===== src/rtl/shift_seq_ctrl.sv =====
// Serial right shift/rotate sequencer: one 1-bit step per clock, amt steps per request.
// Optional SHIFT_EARLY_EXIT_EN ends the operation as soon as a non-rotate result saturates.
module shift_seq_ctrl #(
  parameter int WIDTH = 32,
  parameter int AMT_W = 5
) (
  input  logic             clk,
  input  logic             rst_n,
  input  logic             start_valid,
  output logic             start_ready,
  input  logic [WIDTH-1:0] a_in,
  input  logic [AMT_W-1:0] amt,
  input  logic             sra,
  input  logic             rotate,
  output logic [WIDTH-1:0] result,
  output logic             res_valid,
  input  logic             res_ready,
  output logic             busy
);

  typedef enum logic [1:0] {
    S_IDLE  = 2'd0,
    S_SHIFT = 2'd1,
    S_DONE  = 2'd2
  } state_t;

  state_t           state_q, state_d;
  logic [WIDTH-1:0] r_q, r_d;
  logic [AMT_W-1:0] cnt_q, cnt_d;
  logic             rot_q, rot_d;
  logic             sra_q, sra_d;
  logic [WIDTH-1:0] step_val;

  function automatic logic [WIDTH-1:0] step_fn(input logic [WIDTH-1:0] r,
                                               input logic rot, input logic ar);
    if (rot)     return {r[0], r[WIDTH-1:1]};
    else if (ar) return {r[WIDTH-1], r[WIDTH-1:1]};
    else         return {1'b0, r[WIDTH-1:1]};
  endfunction

`ifdef SHIFT_EARLY_EXIT_EN
  // Once saturated, further non-rotate steps cannot change the value.
  function automatic logic sat_fn(input logic [WIDTH-1:0] r,
                                  input logic rot, input logic ar);
    if (rot)     return 1'b0;
    else if (ar) return (r == {WIDTH{r[WIDTH-1]}});
    else         return (r == '0);
  endfunction
`endif

  assign step_val = step_fn(r_q, rot_q, sra_q);

  always_comb begin
    state_d = state_q;
    r_d     = r_q;
    cnt_d   = cnt_q;
    rot_d   = rot_q;
    sra_d   = sra_q;
    case (state_q)
      S_IDLE: begin
        if (start_valid) begin
          r_d   = a_in;
          cnt_d = amt;
          rot_d = rotate;
          sra_d = sra;
          if (amt == '0) state_d = S_DONE;
          else           state_d = S_SHIFT;
`ifdef SHIFT_EARLY_EXIT_EN
          if (sat_fn(a_in, rotate, sra)) state_d = S_DONE;
`endif
        end
      end
      S_SHIFT: begin
        r_d   = step_val;
        cnt_d = cnt_q - AMT_W'(1);
        if (cnt_q == AMT_W'(1)) state_d = S_DONE;
`ifdef SHIFT_EARLY_EXIT_EN
        if (sat_fn(step_val, rot_q, sra_q)) state_d = S_DONE;
`endif
      end
      S_DONE: begin
        if (res_ready) state_d = S_IDLE;
      end
      default: state_d = S_IDLE;
    endcase
  end

  always_ff @(posedge clk or negedge rst_n) begin
    if (!rst_n) begin
      state_q <= S_IDLE;
      r_q     <= '0;
      cnt_q   <= '0;
      rot_q   <= 1'b0;
      sra_q   <= 1'b0;
    end else begin
      state_q <= state_d;
      r_q     <= r_d;
      cnt_q   <= cnt_d;
      rot_q   <= rot_d;
      sra_q   <= sra_d;
    end
  end

  assign start_ready = (state_q == S_IDLE);
  assign res_valid   = (state_q == S_DONE);
  assign busy        = (state_q == S_SHIFT) || (state_q == S_DONE);
  assign result      = r_q;

endmodule

===== config.mk =====
export PLATFORM = asap7
export DESIGN_NAME = shift_seq_ctrl
export DESIGN_NICKNAME = d
export VERILOG_FILES = /design/src/rtl/shift_seq_ctrl.sv
export SDC_FILE = /design/constraint.sdc
export NUM_CORES = 1
export LEC_CHECK = 0
export BUFFER_PORTS_ARGS = -buffer_cell BUFx2_ASAP7_75t_R
export CAP_MARGIN = 15
export CELL_PAD_IN_SITES_DETAIL_PLACEMENT = 1
export CELL_PAD_IN_SITES_GLOBAL_PLACEMENT = 2
export CORE_ASPECT_RATIO = 1.25
export CORE_MARGIN = 1.2
export CORE_UTILIZATION = 36
export CORNER = BC
export CTS_CLUSTER_SIZE = 12
export DETAILED_ROUTE_END_ITERATION = 10
export GPL_TIMING_DRIVEN = 0
export PLACE_DENSITY_LB_ADDON = 0.1
export SYNTH_ARGS = -nofsm -noshare
export SYNTH_HDL_FRONTEND = slang
export SYNTH_SLANG_ARGS = --single-unit

===== constraint.sdc =====
# times in ps, capacitances in fF
create_clock -name clk -period 280 [get_ports clk]
set_input_delay 56 -clock clk [delete_from_list [all_inputs] [get_ports clk]]
set_output_delay 56 -clock clk [all_outputs]
set_load 2 [all_outputs]

==> metrics.csv, run 1 <==
metric;value;unit
outcome;finished, final reports clean;
most common cell after layout, fill and taps aside;BUFx2;
cts hold-fix bufs;0;
Root Buffer;BUFx4;
crit path launch;state_q[1];
Setup crit end kind;output port;
min Tclk post-route;241;ps
final net count;441;
RSZ-0062 raised after global routing;no;
CTS tree;done;
first-pass GRT wire length;1.36;mm
Yosys top cell by area;DFFASRHQNx1;
Setup Fix Bufs, Post-CTS;0;
RR Startpoint;state_q[1];
Async SR Flop Fraction;100;%
Wirelength per Cell;1.78;µm
ratio of final minimum period to clock period;86.2;%
synthesized flop and latch total;41;
Switch Pwr;0.721;mW
most frequent cells in the layout;89 x BUFx2, 69 x INVx1, 41 x DFFASRHQNx1, 41 x TIEHIx1, 34 x OR3x1;
Comb pwr share;61.2;%
number of CTS-inserted buffers;5;
post-route ant nets;0;
Slew HR;56.3;%
Yosys top cell area share;44.3;%
Post-Synthesis Cells;274;
Max clock buf depth;2;
Die Y;13.4;µm
Area after DPL;44.8;µm²
Reg power frac;31.1;%
initial DRC count;66;
final hold slack;16.0;ps
simple-gate portion of the synthesized area;13.6;%
Antenna Cells;0;
CTS clk-pin slew, worst paths;19;ps
Crit Path Max Fanout;10;
Row Count;40;
Switching Share;41.3;%
endpoints failing setup;0;
GP Congestion;0.558;
Yosys cell types;24;
GR Overflow Total;0;
largest net degree at the start of global routing;42;
area grow syn2layout;29.8;%
post-CTS sizing;0;
synthesized cell area;35.1;µm²
share of layout cells above drive strength 1;36.2;%
Max-cap violations;0;
DRT Wirelength;850;µm
Via density;5.98;
Syn. warnings;1;
Required @ worst endpoint;224;ps
core area;94.5;µm²
syn_area_per_cell;0.128;µm²
vias in the first global route;2971;
Power Density;38300;nW/µm²
chip width;11.2;µm
Synth area leaders;DFFASRHQNx1 44%, AOI21x1 11%, OA211x2 10%;
adder-cell area share of the yosys netlist;0;%
Worst setup SP type;flip-flop;
top_reg_cell synth;DFFASRHQNx1;
compound-cell area share of the yosys netlist;28.7;%
worst hold path type;input pin to flip-flop;
main combinational cell family by area after synthesis;compound AO/OA/AOI/OAI gates;
gr usage total;6.99;%
Internal Pwr Total;1.02;mW
die area;151;µm²
final hold vios;0;
Worst VDD drop;0.00683;V
Final Max Tran Viols;0;
Port Buffers;77;
Crit Path Class;flip-flop to output port;
Clock Skew;2.70;ps
Layout Cell Area excl Fill;45.6;µm²
setup_tns;0;ps
Post-DP HPWL;639;µm
IO Count;78;
Leakage Power;20.7;nW
Via Count;2860;
crit path DAT;185;ps
Clock Latency Late Sink;43;ps
post-synthesis xor/xnor area fraction;0;%
# clock sinks;41;
Starting Density;37.2;%
part of the power in the clock network;7.7;%
# DRC;0;
min-delay src;res_ready;
Slew @ Worst Pin;140;ps
H-tree Lvls;2;
Seq/Total Area, Yosys;44.3;%
DRT Pass-1 Iters;2;
maximum clock frequency;4.14;GHz
==> state kept, by name, indices dropped and copies added (netlist names) <==
name,cells
cnt_q,5
result,32
rot_q,1
sra_q,1
state_q,2
==> final timing paths <==
kind	slack (ps)	cells past startpoint	end
worst min-delay path	16	2	state_q[1]
worst max register to register	108	4	result[19]
worst min register to register	40	1	result[0]
worst max-delay path	39	5	busy
max in group asynchronous	215	1	result[23]
min in group asynchronous	39	1	result[2]
==> stage by stage <==
step / utilization, % / instances / setup WS [ps] / total power [mW]
finish: 48.2 / 478 / 38.6 / 1.74
detailed placement: 47.4 / 471 / 87.4 / 1.63
global placement: 47.4 / 471 / 87.3 / 1.62
CTS: 48.2 / 478 / 38.0 / 1.76
floorplan: - / 314 / 111 / 1.40
global route: 48.2 / 478 / 31.2 / 1.82
==> cell type report <==
cell class	count	area [µm²]
buffer	18	1.53
clock buffer	7	0.758
fill	701	48.9
inverter	71	3.13
multi-input combinational	143	14.9
sequential	41	15.5
tap	80	2.33
tie	41	1.79
timing repair buffer	77	5.61
==> metal layers <==
layer	GRT usage [%]	routed length (µm)
M3	14.1	405
M4	2.72	74
M5	3.08	47
M2	14.4	322
M6	0	0
M7	0	0
==> cells by family after synthesis <==
family          count (synthesis)
compound gates                 89
buf+inv                        89
flops                          41
other cells                     1
simple gates                   54
==> cells in the mapped netlist, types with 2 or more instances <==
cell / count
NOR2x1: 2
AND2x2: 4
DFFASRHQNx1: 41
OA21x2: 5
BUFx4f: 2
INVx2: 2
AO22x1: 3
OR3x1: 34
BUFx3: 4
AO32x1: 2
AND3x1: 5
INVx1: 69
BUFx2: 11
OA211x2: 31
AOI21x1: 32
OAI22x1: 2
AO21x1: 12
NAND2x1: 7
==> power by group through the flow <==
stage / Sequential (mW) / Clock, mW / Combinational, mW
6_report: 0.542 / 0.135 / 1.07
5_1_grt: 0.553 / 0.144 / 1.13
4_1_cts: 0.544 / 0.138 / 1.08
3_5_place_dp: 0.552 / 0 / 1.08
3_3_place_gp: 0.549 / 0 / 1.07
2_1_floorplan: 0.532 / 0 / 0.871
==> critical path, cell delays in order, from the launching register on <==
cell	delay, ps
DFFASRHQNx1	53
INVx2	15
BUFx2	26
NAND2x1	16
NAND2x1	13
BUFx2	16
Power figures use the tool's default switching activity.
==> run 2: changes to the inputs <==
REMOVE_ABC_BUFFERS = 1   (was not set)
==> metrics.csv, run 2 (same netlist as run 1, synthesis figures left out) <==
metric;value;unit
CTS clk-pin slew, worst paths;18;ps
Slew @ Worst Pin;147;ps
min Tclk post-route;267;ps
routed length on M4;69;µm
Clock Latency Late Sink;43;ps
final hold vios;0;
share of layout cells above drive strength 1;34.2;%
Via Count;2930;
crit path launch;state_q[0];
gr usage total;7.14;%
min-delay src;res_ready;
Area after DPL;43.9;µm²
Internal Pwr Total;1.02;mW
CTS tree;done;
register area;15.5;µm²
max reg flops;32;
GP Congestion;0.519;
Top Layer Used;M5;
first-pass GRT wire length;1.39;mm
DRT Pass-1 Iters;2;
core area;94.5;µm²
outcome;finished, final reports clean;
Max-cap violations;0;
wl on M2;338;µm
H-tree Lvls;2;
largest net degree at the start of global routing;42;
Power Density;38900;nW/µm²
chip width;11.2;µm
maximum clock frequency;3.75;GHz
RR Startpoint;state_q[0];
Layout Cell Area excl Fill;45.1;µm²
worst hold path type;input pin to flip-flop;
area grow syn2layout;28.4;%
Comb pwr share;60.6;%
IO Count;78;
Via density;6.29;
power consumption;1.75;mW
Leakage Power;20.4;nW
most common cell after layout, fill and taps aside;BUFx2;
post-route ant nets;0;
die area;151;µm²
endpoints failing setup;0;
Crit Path Class;flip-flop to output port;
fin worst setup slack;13.2;ps
part of the power in the clock network;8.1;%
multi-input combinational cell area;14.9;µm²
vias in the first global route;2941;
RSZ-0062 raised after global routing;no;
Clock Skew;2.39;ps
ratio of final minimum period to clock period;95.3;%
Reg power frac;31.4;%
GR Overflow Total;0;
Antenna Cells;0;
DRT Wirelength;881;µm
Worst VDD drop;0.00770;V
most frequent cells in the layout;78 x BUFx2, 69 x INVx1, 41 x DFFASRHQNx1, 41 x TIEHIx1, 34 x OR3x1;
Port Buffers;77;
Switching Share;41.7;%
Final Max Tran Viols;0;
Root Buffer;BUFx4;
Post-DP HPWL;582;µm
Crit Path Max Fanout;13;
Layout fillers;707;
pre-CTS WS;-30.0;ps
Max clock buf depth;2;
M3 wire length;432;µm
final net count;428;
Row Count;40;
Starting Density;37.2;%
# DRC;0;
Switch Pwr;0.732;mW
number of CTS-inserted buffers;5;
crit path DAT;211;ps
Required @ worst endpoint;224;ps
Slew HR;54.2;%
initial DRC count;60;
Worst setup SP type;flip-flop;
Die Y;13.4;µm
Wirelength per Cell;1.89;µm
Setup crit end kind;output port;
# clock sinks;41;
## run 2: changes by cell type in the layout (fill, tap and decap cells not counted)
cell     before  now
BUFx12f       0    1
BUFx16f       0    1
BUFx2        89   78
BUFx3         4    1
BUFx4f        2    0
BUFx6f        1    2
INVx2         2    1
INVx3         0    2
## run 2: power by group through the flow
stage / Combinational, mW / Clock (mW) / Sequential, mW
after global routing: 1.12 / 0.150 / 0.560
after CTS: 1.07 / 0.144 / 0.552
after floorplan: 0.792 / 0 / 0.559
final: 1.06 / 0.141 / 0.550
after detailed placement: 1.03 / 0 / 0.587
after global placement: 1.00 / 0 / 0.586
## run 2: timing repair
item                                    4_1_cts  5_1_grt
setup buffers                                 3        0
gates resized for setup                       1        0
hold buffers                                  0        0
endpoints found under the setup margin       40        0
## run 2: final cells by class
| cell class | instances | area share, % |
|---|---|---|
| multi-input cells | 143 | 33.0 |
| well taps | 80 | 5.17 |
| clock inverters | 1 | 0.162 |
| inverters | 71 | 6.99 |
| clock buffers | 7 | 1.68 |
| tie cells | 41 | 3.98 |
| repair buffers | 82 | 14.6 |
| flip-flops and latches | 41 | 34.5 |
## run 2: path summary, 6_finish.rpt
kind | to | slack (ps) | depth (start not counted)
max | busy | 13 | 4
min | state_q[1] | 17 | 2
max reg2reg | result[21] | 40 | 4
min reg2reg | result[0] | 41 | 1
max in group asynchronous | result[20] | 212 | 1
min in group asynchronous | cnt_q[3] | 33 | 1
## run 2: metrics by stage
stage	std cells	setup TNS, ps	util [%]	hold slack (ps)
final	466	0	47.7	17.4
after global routing	466	0	47.7	15.5
after CTS	466	0	47.7	16.4
after detailed placement	455	-951	46.4	39.5
after global placement	453	-2643	45.8	39.7
after floorplan	296	-341	-	38.0
## run 2: critical path, stage by stage, from the launching register on
cell	delay [ps]
DFFASRHQNx1	77
INVx2	36
NAND2x1	24
NAND2x1	12
BUFx2	17
## run 2: per-layer routing
metal  up-vias  track usage, %
M3         144            14.7
M1        1086               -
M7           -               0
M6           0               0
M4          41            2.67
M2        1659            15.0
M5           0            2.56
==> run 3: changes to the inputs <==
SETUP_SLACK_MARGIN = 20.0   (was not set)
==> metrics.csv, run 3 (same netlist as run 1, synthesis figures left out) <==
metric;value;unit
setup_tns;0;ps
DRT Wirelength;883;µm
Power Density;38900;nW/µm²
RSZ-0062 raised after global routing;no;
Antenna Cells;0;
GR Overflow Total;0;
CTS tree;done;
H-tree Lvls;2;
min-delay src;res_ready;
Worst VDD drop;0.00768;V
Row Count;40;
Core Util, Final;48.0;%
min Tclk post-route;234;ps
core area;94.5;µm²
chip width;11.2;µm
hold path endpoint;state_q[1];
# clock sinks;41;
R2R cell count;4;
worst hold path type;input pin to flip-flop;
Final Max Tran Viols;0;
most frequent cells in the layout;78 x BUFx2, 69 x INVx1, 41 x DFFASRHQNx1, 41 x TIEHIx1, 34 x OR3x1;
max reg flops;32;
post-route ant nets;0;
IO Count;78;
GP Congestion;0.519;
Slew @ Worst Pin;146;ps
Reg power frac;30.7;%
RR Startpoint;state_q[0];
Crit Path Class;flip-flop to output port;
outcome;finished, final reports clean;
Placed Cells incl. Taps;455;
Required @ worst endpoint;224;ps
Worst setup SP type;flip-flop;
# DRC;0;
Setup crit end kind;output port;
CTS clk-pin slew, worst paths;18;ps
part of the power in the clock network;8.0;%
largest net degree at the start of global routing;42;
ratio of final minimum period to clock period;83.4;%
number of CTS-inserted buffers;5;
Clock Skew;2.42;ps
area grow syn2layout;29.2;%
Wirelength per Cell;1.88;µm
Crit Path Max Fanout;32;
slowest CP cell;DFFASRHQNx1;
initial DRC count;48;
crit path DAT;178;ps
Leakage Power;20.6;nW
endpoints failing setup;0;
CP cell instances;INVx3, NAND2x1, INVx1, BUFx2;
Via Count;2959;
Starting Density;37.2;%
most common cell after layout, fill and taps aside;BUFx2;
final net count;431;
maximum clock frequency;4.28;GHz
first-pass GRT wire length;1.39;mm
Post-DP HPWL;582;µm
flop2flop setup slack;77;ps
Die Y;13.4;µm
Layout fillers;708;
Clock Latency Late Sink;43;ps
die area;151;µm²
Max clock buf depth;2;
vias in the first global route;2941;
Reg2Reg Capture Point;result[29];
wl on M2;341;µm
Port Buffers;77;
crit path launch;state_q[1];
Comb pwr share;61.3;%
Slew HR;54.3;%
Non-Filler Instances;469;
share of layout cells above drive strength 1;34.7;%
register area;15.5;µm²
M3 wire length;432;µm
Via density;6.31;
final hold vios;0;
Root Buffer;BUFx4;
routed length on M4;69;µm
Max-cap violations;0;
power consumption;1.76;mW
hold path cells;2;
delay of the slowest critical-path stage;49;ps
multi-input combinational cell area;14.9;µm²
Top Layer Used;M5;
gr usage total;7.14;%
Switch Pwr;0.733;mW
DRT Pass-1 Iters;2;
Switching Share;41.6;%
Internal Pwr Total;1.03;mW
[run 3: cell count changes in the layout (fill, tap and decap cells not counted)]
cell and change:
BUFx3 +3
[run 3: what timing repair did]
| item | in CTS | in global routing |
|---|---|---|
| resized for setup | 1 | 0 |
| setup endpoints to repair | 41 | 1 |
| setup buffers | 3 | 3 |
| hold buffers | 0 | 0 |
| pin swaps | 0 | 0 |
[run 3: layout make-up]
class / count / area share (%)
Sequential cell: 41 / 34.3
Multi-Input combinational cell: 143 / 32.8
Timing Repair Buffer: 85 / 15.1
Inverter: 71 / 6.95
Tap cell: 80 / 5.14
Tie cell: 41 / 3.95
Clock buffer: 7 / 1.67
Clock inverter: 1 / 0.161
[run 3: layer usage]
layer  track usage, %  up-vias
M1                  -     1092
M2               15.0     1667
M3               14.7      159
M4               2.67       41
M5               2.56        0
M6                  0        0
M7                  0        -
[run 3: worst max path at each step]
stage                  to  slack (ps)  cells after the start
4_1_cts              busy          12                      4
2_1_floorplan    cnt_q[4]         -41                      4
6_report        res_valid          46                      4
5_1_grt         res_valid          38                      4
3_3_place_gp     cnt_q[4]        -102                      4
3_5_place_dp   result[21]         -30                      4
[run 3: worst max-delay path: cells and delay by family (launching register included)]
kind,cells,cell delay [ps]
buffers and inverters,3,55
and+or+nand+nor,1,30
DFF,1,49
[run 3: metrics by stage]
step                      instance area, µm²  hold slack (ps)  setup slack, ps
after floorplan                         35.3             38.0            -40.6
after global placement                  43.3             39.7             -102
after detailed placement                43.9             39.5            -30.0
after CTS                               45.1             16.4             11.7
after global routing                    45.3             15.5             37.5
final                                   45.3             17.5             46.4
[run 3: power by group through the flow]
stage | Clock, mW | Sequential, mW | Combinational (mW)
finish | 0.142 | 0.542 | 1.08
global route | 0.150 | 0.552 | 1.14
CTS | 0.144 | 0.552 | 1.07
detailed placement | 0 | 0.587 | 1.03
global placement | 0 | 0.586 | 1.00
floorplan | 0 | 0.559 | 0.792
